==> src/rtl/shift_add_mul_ctrl.sv <==
// shift_add_mul_ctrl: sequential 4x4 unsigned shift-add multiplier.
// A single full_adder_4_bit is time-shared over four CALC iterations under
// a small IDLE/CALC/DONE FSM with a start/busy/done handshake.
// Optional feature macro: MUL_ZERO_BYPASS_EN (zero operands skip CALC).
// DONE_PULSE=1 gives a one-cycle done; DONE_PULSE=0 holds done until the
// next accepted start.

// 4-bit ripple adder: the only arithmetic resource in the multiplier.
module full_adder_4_bit (
  input  logic [3:0] num1,
  input  logic [3:0] num2,
  input  logic       cin,
  output logic [3:0] sum,
  output logic       cout
);

  logic [4:0] carry;

  assign carry[0] = cin;

  // One full-adder cell per bit, carry rippling upward.
  genvar i;
  generate
    for (i = 0; i < 4; i++) begin : g_bit
      assign sum[i]     = num1[i] ^ num2[i] ^ carry[i];
      assign carry[i+1] = (num1[i] & num2[i]) | (carry[i] & (num1[i] ^ num2[i]));
    end
  endgenerate

  assign cout = carry[4];

endmodule

module shift_add_mul_ctrl #(
  parameter bit DONE_PULSE = 1'b1
) (
  input  logic       clk,
  input  logic       reset,
  input  logic       start,
  input  logic [3:0] multiplicand,
  input  logic [3:0] multiplier,
  output logic [7:0] product,
  output logic       busy,
  output logic       done
);

  typedef enum logic [1:0] {
    IDLE = 2'd0,
    CALC = 2'd1,
    DONE = 2'd2
  } state_t;

  state_t     state;
  logic [3:0] a;
  logic [3:0] q;
  logic [3:0] m;
  logic       c;
  logic [1:0] count;

  logic [3:0] addend;
  logic [3:0] sum;
  logic       cout;
  logic [8:0] shifted;

  // Partial product for this iteration: M when the current multiplier LSB is set.
  assign addend = q[0] ? m : 4'h0;

  // The carry register is always 0 after each shift, so feeding it to the
  // adder carry-in is the same as tying carry-in low.
  full_adder_4_bit u_adder (
    .num1 (a),
    .num2 (addend),
    .cin  (c),
    .sum  (sum),
    .cout (cout)
  );

  // Right shift of {carry, accumulator, multiplier} by one position.
  assign shifted = {cout, sum, q} >> 1;

  // Sequencer: captures operands, runs four add/shift steps, publishes the product.
  always_ff @(posedge clk or posedge reset) begin
    if (reset) begin
      state   <= IDLE;
      product <= 8'h00;
      busy    <= 1'b0;
      done    <= 1'b0;
      a       <= 4'h0;
      q       <= 4'h0;
      m       <= 4'h0;
      c       <= 1'b0;
      count   <= 2'd0;
    end else begin
      case (state)
        IDLE: begin
          if (start) begin
            a     <= 4'h0;
            c     <= 1'b0;
            m     <= multiplicand;
            q     <= multiplier;
            count <= 2'd0;
            busy  <= 1'b1;
`ifdef MUL_ZERO_BYPASS_EN
            if ((multiplicand == 4'h0) || (multiplier == 4'h0)) begin
              state   <= DONE;
              product <= 8'h00;
              done    <= 1'b1;
            end else begin
              state <= CALC;
              done  <= 1'b0;
            end
`else
            state <= CALC;
            done  <= 1'b0;
`endif
          end
        end

        CALC: begin
          c     <= shifted[8];
          a     <= shifted[7:4];
          q     <= shifted[3:0];
          count <= count + 2'd1;
          if (count == 2'd3) begin
            state   <= DONE;
            product <= shifted[7:0];
            done    <= 1'b1;
          end
        end

        DONE: begin
          state <= IDLE;
          busy  <= 1'b0;
          done  <= ~DONE_PULSE;
        end

        default: begin
          state <= IDLE;
          busy  <= 1'b0;
          done  <= 1'b0;
        end
      endcase
    end
  end

endmodule

==> config.mk <==
export PLATFORM = asap7
export DESIGN_NAME = shift_add_mul_ctrl
export DESIGN_NICKNAME = d
export VERILOG_FILES = /design/src/rtl/shift_add_mul_ctrl.sv
export SDC_FILE = /design/constraint.sdc
export NUM_CORES = 1
export LEC_CHECK = 0
export BUFFER_PORTS_ARGS = -buffer_cell BUFx2_ASAP7_75t_R
export CELL_PAD_IN_SITES_DETAIL_PLACEMENT = 0
export CELL_PAD_IN_SITES_GLOBAL_PLACEMENT = 1
export CORE_MARGIN = 1.2
export CORE_UTILIZATION = 41
export CORNER = TC
export CTS_BUF_LIST = BUFx8_ASAP7_75t_R BUFx16f_ASAP7_75t_R
export DETAILED_ROUTE_END_ITERATION = 16
export GPL_ROUTABILITY_DRIVEN = 0
export PLACE_DENSITY = 0.82
export SYNTH_ARGS = -nofsm -noshare
export SYNTH_HDL_FRONTEND = slang
export SYNTH_SLANG_ARGS = --single-unit
==> constraint.sdc <==
# times in ps, capacitances in fF
create_clock -name clk -period 330 [get_ports clk]
set_clock_uncertainty 20 [all_clocks]
set_input_delay 0 -clock clk [delete_from_list [all_inputs] [get_ports clk]]
set_output_delay 0 -clock clk [all_outputs]
set_load 5 [all_outputs]
# == Word-level counts from Yosys, hierarchy flattened ==
# Cells that the tools add are included.
# word_totals
register_bits,27
out_inout_bits,10
elab_cells,58
# op_classes
addsub,1
reduce_logical,7
n_bitwise,21
muxes,16
eq_ne,4
# ops
op,count
4-bit case mux with 2 select lines,2
4-bit 2-to-1 mux,3
2-bit AND reduction,5
1-bit AND,8
2-bit case mux with 2 select lines,2
1-bit bitwise XOR,8
2-bit 2-to-1 mux,3
1-bit case mux with 2 select lines,3
"2-bit != test, second input constant",2
1-bit OR,4
1-bit 2-to-1 mux,3
"2-bit by 1-bit adder with 2-bit output, second input constant",1
"2-bit by 1-bit equality test with 1-bit output, second input constant",1
"2-bit equality test, second input constant",1
2-bit logical NOT,1
2-bit nonzero test,1
1-bit inverter,1

# == Depth between registers and ports, before layout ==
# Gate-level depths: netlist of run 1.
# depth
depth_word,11
depth_mapped,9

# == Hierarchy ==
# A second synthesis of run 1 with hierarchy kept.
# unflattened
hier_cells,127
hier_area_um2,18.837
# modules_own_cells
module,cells_per_inst,seq_area_each_um2,instances,area_each_um2
shift_add_mul_ctrl,115,9.477,1,17.438
full_adder_4_bit,12,0.000,1,1.400

# == Least setup slack after synthesis of run 1 ==
# No wires, ideal clock.
# synth_path
kind,register -> register
from,register q[0]
to,register product[6]
arrival_ps,293.7
synth_period_minus_slack_ps,332.6
n_path_buf,1
path_slack_ps,-2.6
stages_incl_launch_ff,10
cell_sequence,DFFASRHQNx1 > BUFx2 > OR3x1 > INVx1 > FAx1 > INVx1 > FAx1 > FAx1 > OR2x2 > OA21x2
# synth_via
elab_chain_cells,9
word_cells_on_any_way,15
cone_classes,mux (1); bitwise (14)
# synth_lines
item,line,source
"start, declared",55,logic [3:0] q;
"start signal, assigned",100,q <= multiplier;
"start signal, assigned",122,q <= shifted[3:0];
4-bit 2-to-1 mux (*),66,assign addend = q[0] ? m : 4'h0;
1-bit bitwise XOR,26,assign carry[i+1] = (num1[i] & num2[i]) | (carry[i] & (num1[i] ^ num2[i]));
1-bit AND,26,
1-bit OR,26,
1-bit AND,26,
1-bit OR,26,
1-bit AND,26,
1-bit OR,26,
1-bit bitwise XOR (*),25,assign sum[i] = num1[i] ^ num2[i] ^ carry[i];
via sum[3],61,logic [3:0] sum;
"end signal, assigned",126,product <= shifted[7:0];
"end, declared",42,"output logic [7:0] product,"
# Mark *: on every way through the listed nets, which the timed path passes. The rest lies on a longest branch.
# A chain may end at the register's enable or synchronous reset.

# == Worst setup path in the final report of run 1 ==
# Ends and elaborated chain as after synthesis.

==> impl_results.md, run 1 <==
* Grt ovf at 0
* Slowest cell on the critical path: DFFASRHQNx1
* CTS Buf Count at 3
* # rows at 24
* RSZ-0062 raised after global routing: yes
* Vias in the first global route at 1,292
* Layout area overhead at 34.60%
* Synth top area share at 51.59%
* Largest net degree at the start of global routing at 26
* CP bufs+invs at 2
* Final Hold Vio Count at 0
* Port Buf Inserts at 20
* Die Y at 9.093 um
* R2R Setup Slk at 4 ps
* Most used cell, CP: FAx1
* CP Capture Type: register
* CTS tree: done
* TritonRoute pass-1 iters at 2
* DRC Markers at 0
* Clock share of power at 11.1%
* Setup CP Type: register to register
* Multi-input logic area at 7.159 um2
* Max Cap Violations at 0
* Setup_tns at 0 ps
* Post-synth top area cell: DFFASRHQNx1
* Sequential share of power at 35.9%
* Worst hold path class: primary input to register
* Post-cts sizing count at 0
* CP max FO at 3
* Insertion delay to the later sink of the worst-skew pair at 46 ps
* I/O Pins at 21
* Cells along the critical path: OR3x1 > INVx1 > FAx1 > INVx1 > FAx1 > FAx1 > OR2x2 > OA21x2
* CP delay by family, top: adder cells
* Worst Setup Start Kind: register
* M3 wire length at 172 um
* Mapped Area at 18.37 um2
* Ant diodes at 0
* Clk buf depth at 2
* Switching portion of total power at 39.96%
* Final antenna-violating net count at 0
* Root buf cell: BUFx8
* Netlist cell types at 22
* Routed wire length per instance at 1.347 um
* Register area share after synthesis at 51.59%
* Routed vias at 1,295
* Logic pwr share at 53.0%
* Setup crit start: q[0]
* Hold slack at 2.499 ps
* Die ar. at 82.68 um2
* Slew @ Worst Pin at 215.8 ps
* Max stage delay on crit path at 69 ps
* CORE AREA at 43.04 um2
* Sink Count at 25
* Avg Inst Size Synth at 0.1518 um2
* Hold EP: a[1]
* P_int at 322.0 uW
* Peak supply drop at 4.012 mV
* Hold path cells at 4
* M2 wire length at 122 um
* Reg-to-reg startpoint: q[0]
* Leakage at 0.01604 uW
* Post-layout util at 57.45%
* Period Utilization, post-route at 98.66%
* Status: complete, no violations
* Reg clk slew, reported paths at 18 ps
* CTS H-tree lvls at 1
* First-pass GRT wire length at 550 um
* Fillers at 222
* Max-slew headroom at 32.56%
* Vias/cell at 5.286
* Number of synthesized register bits at 25
* Max Freq at 3071 MHz
* Min cycle time layout at 325.6 ps
* Max Transition Viols Final at 0
* Initial Utilization at 42.68%
* # setup viols final at 0
* Critical path depth in cells at 8
* WL final at 330 um
* Synth top area cells: DFFASRHQNx1, AO21x1, NOR2x1
* Detail Placement HPWL at 224.5 um
* Net Sw Power at 214.4 uW
* M4 wire len at 25 um
* GRT Total Usage at 5.355%
* Cell count of the worst reg-to-reg path at 8
* Hold path start: start
* Worst Path Arrival at 335 ps
* Share of cells above drive strength 1 at 40.61%
* Cells after Synth at 121
* RR Endpoint: product[6]
* Reg area at 9.477 um2
* Die outline width at 9.093 um
* Final net count at 212
* Synth Warn # at 1
* Critical Path RT at 339 ps
* DRT iter0 DRCs at 36
* PwrDens at 21,690 mW/mm2
-- registers in the layout, summed over array words and instances, names as in the netlist --
| name | flops |
|---|---|
| a | 4 |
| busy | 1 |
| count | 2 |
| done | 1 |
| m | 4 |
| product | 8 |
| q | 4 |
| state | 1 |
-- power by group through the flow --
stage	sequential, uW	clock, uW	combinational (uW)
final	192	59.8	284
after floorplan	185	0	226
after global routing	196	63.2	299
after CTS	193	60.5	284
after global placement	194	0	257
after detailed placement	195	0	259
-- cell families (layout without fill, tap and decap cells) --
kind of cell             after synthesis  count (layout)  share of synthesized area, %
AND/OR/NAND/NOR                       34              34                         16.27
AO/OA/AOI/OAI                         33              33                         19.37
buffers and inverters                 25              77                         9.206
flip-flops                            25              25                         51.59
other                                  1              25                        0.2381
adder cells (fa/ha/maj)                3               3                         3.333
-- timing repair --
action | 4_1_cts | 5_1_grt
endpoints found under the hold margin | 35 | 0
pin swaps | 1 | 3
hold buffers | 26 | 0
setup endpoints to repair | 1 | 2
setup buffers | 2 | 0
-- metal layers --
metal	global-route usage, %	part of all wire [%]	up-vias
M2	11.12	37	727
M7	0	0	-
M6	0	0	0
M5	1.768	3.3	0
M1	-	-	502
M3	11.23	52	52
M4	1.799	7.6	14
-- per-stage QoR --
step | worst slack, ps | cell area [um2] | total power [uW] | cells
finish | 4.421 | 24.73 | 536.4 | 245
detailed placement | 2.296 | 22.09 | 454.7 | 213
global placement | 9.898 | 22.09 | 450.9 | 213
CTS | 2.340 | 24.73 | 536.6 | 245
floorplan | 1.246 | 19.42 | 410.3 | 145
global route | -9.457 | 24.73 | 558.1 | 245
-- final cells by class --
| class | instances | area share, % |
|---|---|---|
| repair buffers | 54 | 16.39 |
| tie cells | 25 | 4.422 |
| clock inverters | 1 | 0.1769 |
| clock buffers | 3 | 2.123 |
| flip-flops and latches | 25 | 38.33 |
| inverters | 19 | 3.950 |
| well taps | 48 | 5.660 |
| multi-input cells | 70 | 28.95 |
-- how the worst max path moves through the flow --
stage / to
3_3_place_gp: product[6]
6_report: product[6]
5_1_grt: product[6]
3_5_place_dp: product[6]
4_1_cts: product[6]
2_1_floorplan: product[6]
-- layout by cell type (no fill, tap or decap), types with 6 or more instances in the layout --
| master | count |
|---|---|
| INVx1 | 18 |
| NOR2x1 | 11 |
| DFFASRHQNx1 | 25 |
| BUFx2 | 46 |
| AND2x2 | 9 |
| BUFx3 | 8 |
| AO21x1 | 12 |
| OA21x2 | 8 |
| TIEHIx1 | 25 |
| NAND2x1 | 6 |
-- cell usage after synthesis --
cell type and n:
AND3x1 1, OR2x2 4, INVx6 2, NAND2x1 6, AOI21x1 5, BUFx12f 1
BUFx6f 1, BUFx2 3, FAx1 3, OR4x1 1, DFFASRHQNx1 25, AND2x2 9
OR3x1 2, NOR2x1 11, AO21x1 12, OA21x2 8, TIEHIx1 1, BUFx3 1
OAI22x1 5, INVx1 17, OAI21x1 2, AO221x1 1
-- worst register-to-register path: cells and delay by family (launching register included) --
family                     cells  stage delay [ps]
buffers and inverters          2               33
AOI/OAI and AO/OA              1               21
and+or+nand+nor                2               68
adders and majority gates      3               98
DFF                            1               69
No activity file was read; power rests on OpenSTA's default activity.
==> inputs of run 2 (changes only) <==
Settings changed: CORE_UTILIZATION 41 to 43.
Clock period 330 ps to 400 ps, I/O delays scaled along.
==> run 2 against run 1 <==
  * Critical path depth unchanged
  * Final area down 3.1%
  * Worst setup slack better by 37 ps
  * Total power down 22%
  * Clock-buffer cell count unchanged
  * Combinational power down 27%
  * Sequential power down 15%
  * Via count down 4.0%
  * Routed wire length down 8.2%
  * Register-to-register slack better by 37 ps
  * Global-route usage down 0.28 points
  * Die area down 3.4%
  * Critical path type unchanged
==> impl_results.md, run 2 (same netlist as run 1, synthesis figures left out) <==
* Status: complete, no violations
* # rows at 23 (-4.2%)
* Fillers at 227 (+2.3%)
* Reg-to-reg startpoint: q[0]
* Max-slew headroom at 34.72% (+2.2 points)
* Reg clk slew, reported paths at 17 ps (about the same)
* Dpl cells at 205 (-3.8%)
* Worst hold path class: primary input to asynchronous set/reset pin
* Sink Count at 25 (unchanged)
* Worst Path Arrival at 367 ps (+32 ps)
* DRC Markers at 0 (unchanged)
* Setup crit start: q[0]
* Insertion delay to the later sink of the worst-skew pair at 46 ps (about the same)
* Share of cells above drive strength 1 at 38.10% (-2.5 points)
* CTS H-tree lvls at 1 (unchanged)
* Routed wire length per instance at 1.289 um (-4.3%)
* GRT Total Usage at 5.076% (-0.28 points)
* Clk buf depth at 2 (unchanged)
* Hold slack at 1.180 ps (-1.318 ps)
* Setup CP Type: register to register
* Peak supply drop at 5.116 mV (+28%)
* Max Cap Violations at 0 (unchanged)
* Die Y at 8.936 um (-1.7%)
* Port Buf Inserts at 20 (unchanged)
* Final net count at 204 (-3.8%)
* Vias in the first global route at 1,239 (-4.1%)
* Max reg flops at 8 (unchanged)
* CTS Buf Count at 3 (unchanged)
* Worst Setup Start Kind: register
* Layout area overhead at 30.47%
* Cell Count, Final, Fillers Out at 235 (-4.1%)
* Vias/cell at 5.289 (about the same)
* Setup_tns at 0 ps (unchanged)
* Max Transition Viols Final at 0 (unchanged)
* Commonest non-fill, non-tap cell in the layout: BUFx2
* Die outline width at 8.936 um (-1.7%)
* CORE AREA at 40.24 um2 (-6.5%)
* RR Endpoint: product[6]
* DRT iter0 DRCs at 29 (-19%)
* TritonRoute pass-1 iters at 2 (unchanged)
* Most frequent cells in the layout: BUFx2, DFFASRHQNx1, TIEHIx1, INVx1, AO21x1
* Period Utilization, post-route at 89.54% (-9.1 points)
* Post-cts sizing count at 0 (unchanged)
* Critical Path RT at 409 ps (+70 ps)
* Ant diodes at 0 (unchanged)
* CP max FO at 7 (+4)
* RSZ-0062 raised after global routing: no
* Setup repair bufs after CTS at 0 (-2)
* Die ar. at 79.85 um2 (-3.4%)
* Worst setup path endpoint: product[6]
* Cell count of the worst reg-to-reg path at 8 (unchanged)
* PwrDens at 17,540 mW/mm2 (-19%)
* # setup viols final at 0 (unchanged)
* Slew @ Worst Pin at 208.9 ps (-6.913 ps)
* I/O Pins at 21 (unchanged)
* First-pass GRT wire length at 526 um (-4.4%)
* Leakage at 0.01503 uW (-6.3%)
* Detail Placement HPWL at 218.6 um (-2.6%)
* Final Hold Vio Count at 0 (unchanged)
* Hold Buf Count CTS at 26 (unchanged)
* Final antenna-violating net count at 0 (unchanged)
* CTS tree: done
* Largest Register: product
* WL final at 303 um (-8.2%)
* CP Capture Type: register
* Grt ovf at 0 (unchanged)
* Initial Utilization at 45.65% (+3.0 points)
* R2R Setup Slk at 42 ps (+37 ps)
* Routed vias at 1,243 (-4.0%)
* Min cycle time layout at 358.1 ps (+32.57 ps)
* Root buf cell: BUFx8
* Largest net degree at the start of global routing at 26 (unchanged)
* Max Freq at 2792 MHz (-9.1%)
run 2: changes by cell type in the layout (fill, tap and decap cells not counted), sizes merged:
cell,previous run,this run
BUF,57,49
run 2: critical path, cell delays in order (launching register included):
cell and delay [ps]:
DFFASRHQNx1 89, OR3x1 42, INVx1 14, FAx1 18
INVx1 20, FAx1 30, FAx1 56, OR2x2 31
OA21x2 21
run 2: routing by layer:
| layer | wire length [um] | global-route usage (%) |
|---|---|---|
| M2 | 118 | 10.86 |
| M7 | 0 | 0 |
| M3 | 151 | 10.50 |
| M6 | 0 | 0 |
| M4 | 19 | 1.356 |
| M5 | 13 | 2.064 |
run 2: worst min-delay path by stage:
stage,end,cells past startpoint
after floorplan,m[0],1
after global placement,m[1],2
after detailed placement,m[2],2
after CTS,a[1],4
after global routing,a[0],4
final,product[5],3
run 2: through the flow:
stage	cell area [um2]	utilization, %	total power, uW	setup WS [ps]
2_1_floorplan	19.42	-	338.4	67.36
3_5_place_dp	21.51	53.44	361.4	48.75
4_1_cts	23.97	59.57	422.8	44.48
5_1_grt	23.97	59.57	437.2	30.36
6_report	23.97	59.57	420.4	41.85
3_3_place_gp	21.51	53.44	358.4	54.05
run 2: cell type report:
type                            instances  area [um2]  share of cell area [%]
Clock inverter                          1     0.04374                  0.1825
Sequential cell                        25       9.477                   39.54
Clock buffer                            3      0.5249                   2.190
Multi-Input combinational cell         70       7.159                   29.87
Timing Repair Buffer                   46       3.353                   13.99
Tie cell                               25       1.094                   4.562
Tap cell                               46       1.341                   5.596
Inverter                               19      0.9769                   4.075
run 2: power by group:
part | leakage, uW | internal, uW | total (uW) | switching, uW
registers | 0.00440 | 125 | 164 | 39.0
logic | 0.00989 | 99.5 | 208 | 109
clock network | 0.000742 | 26.1 | 48.5 | 22.4
total | 0.0150 | 250 | 420 | 170
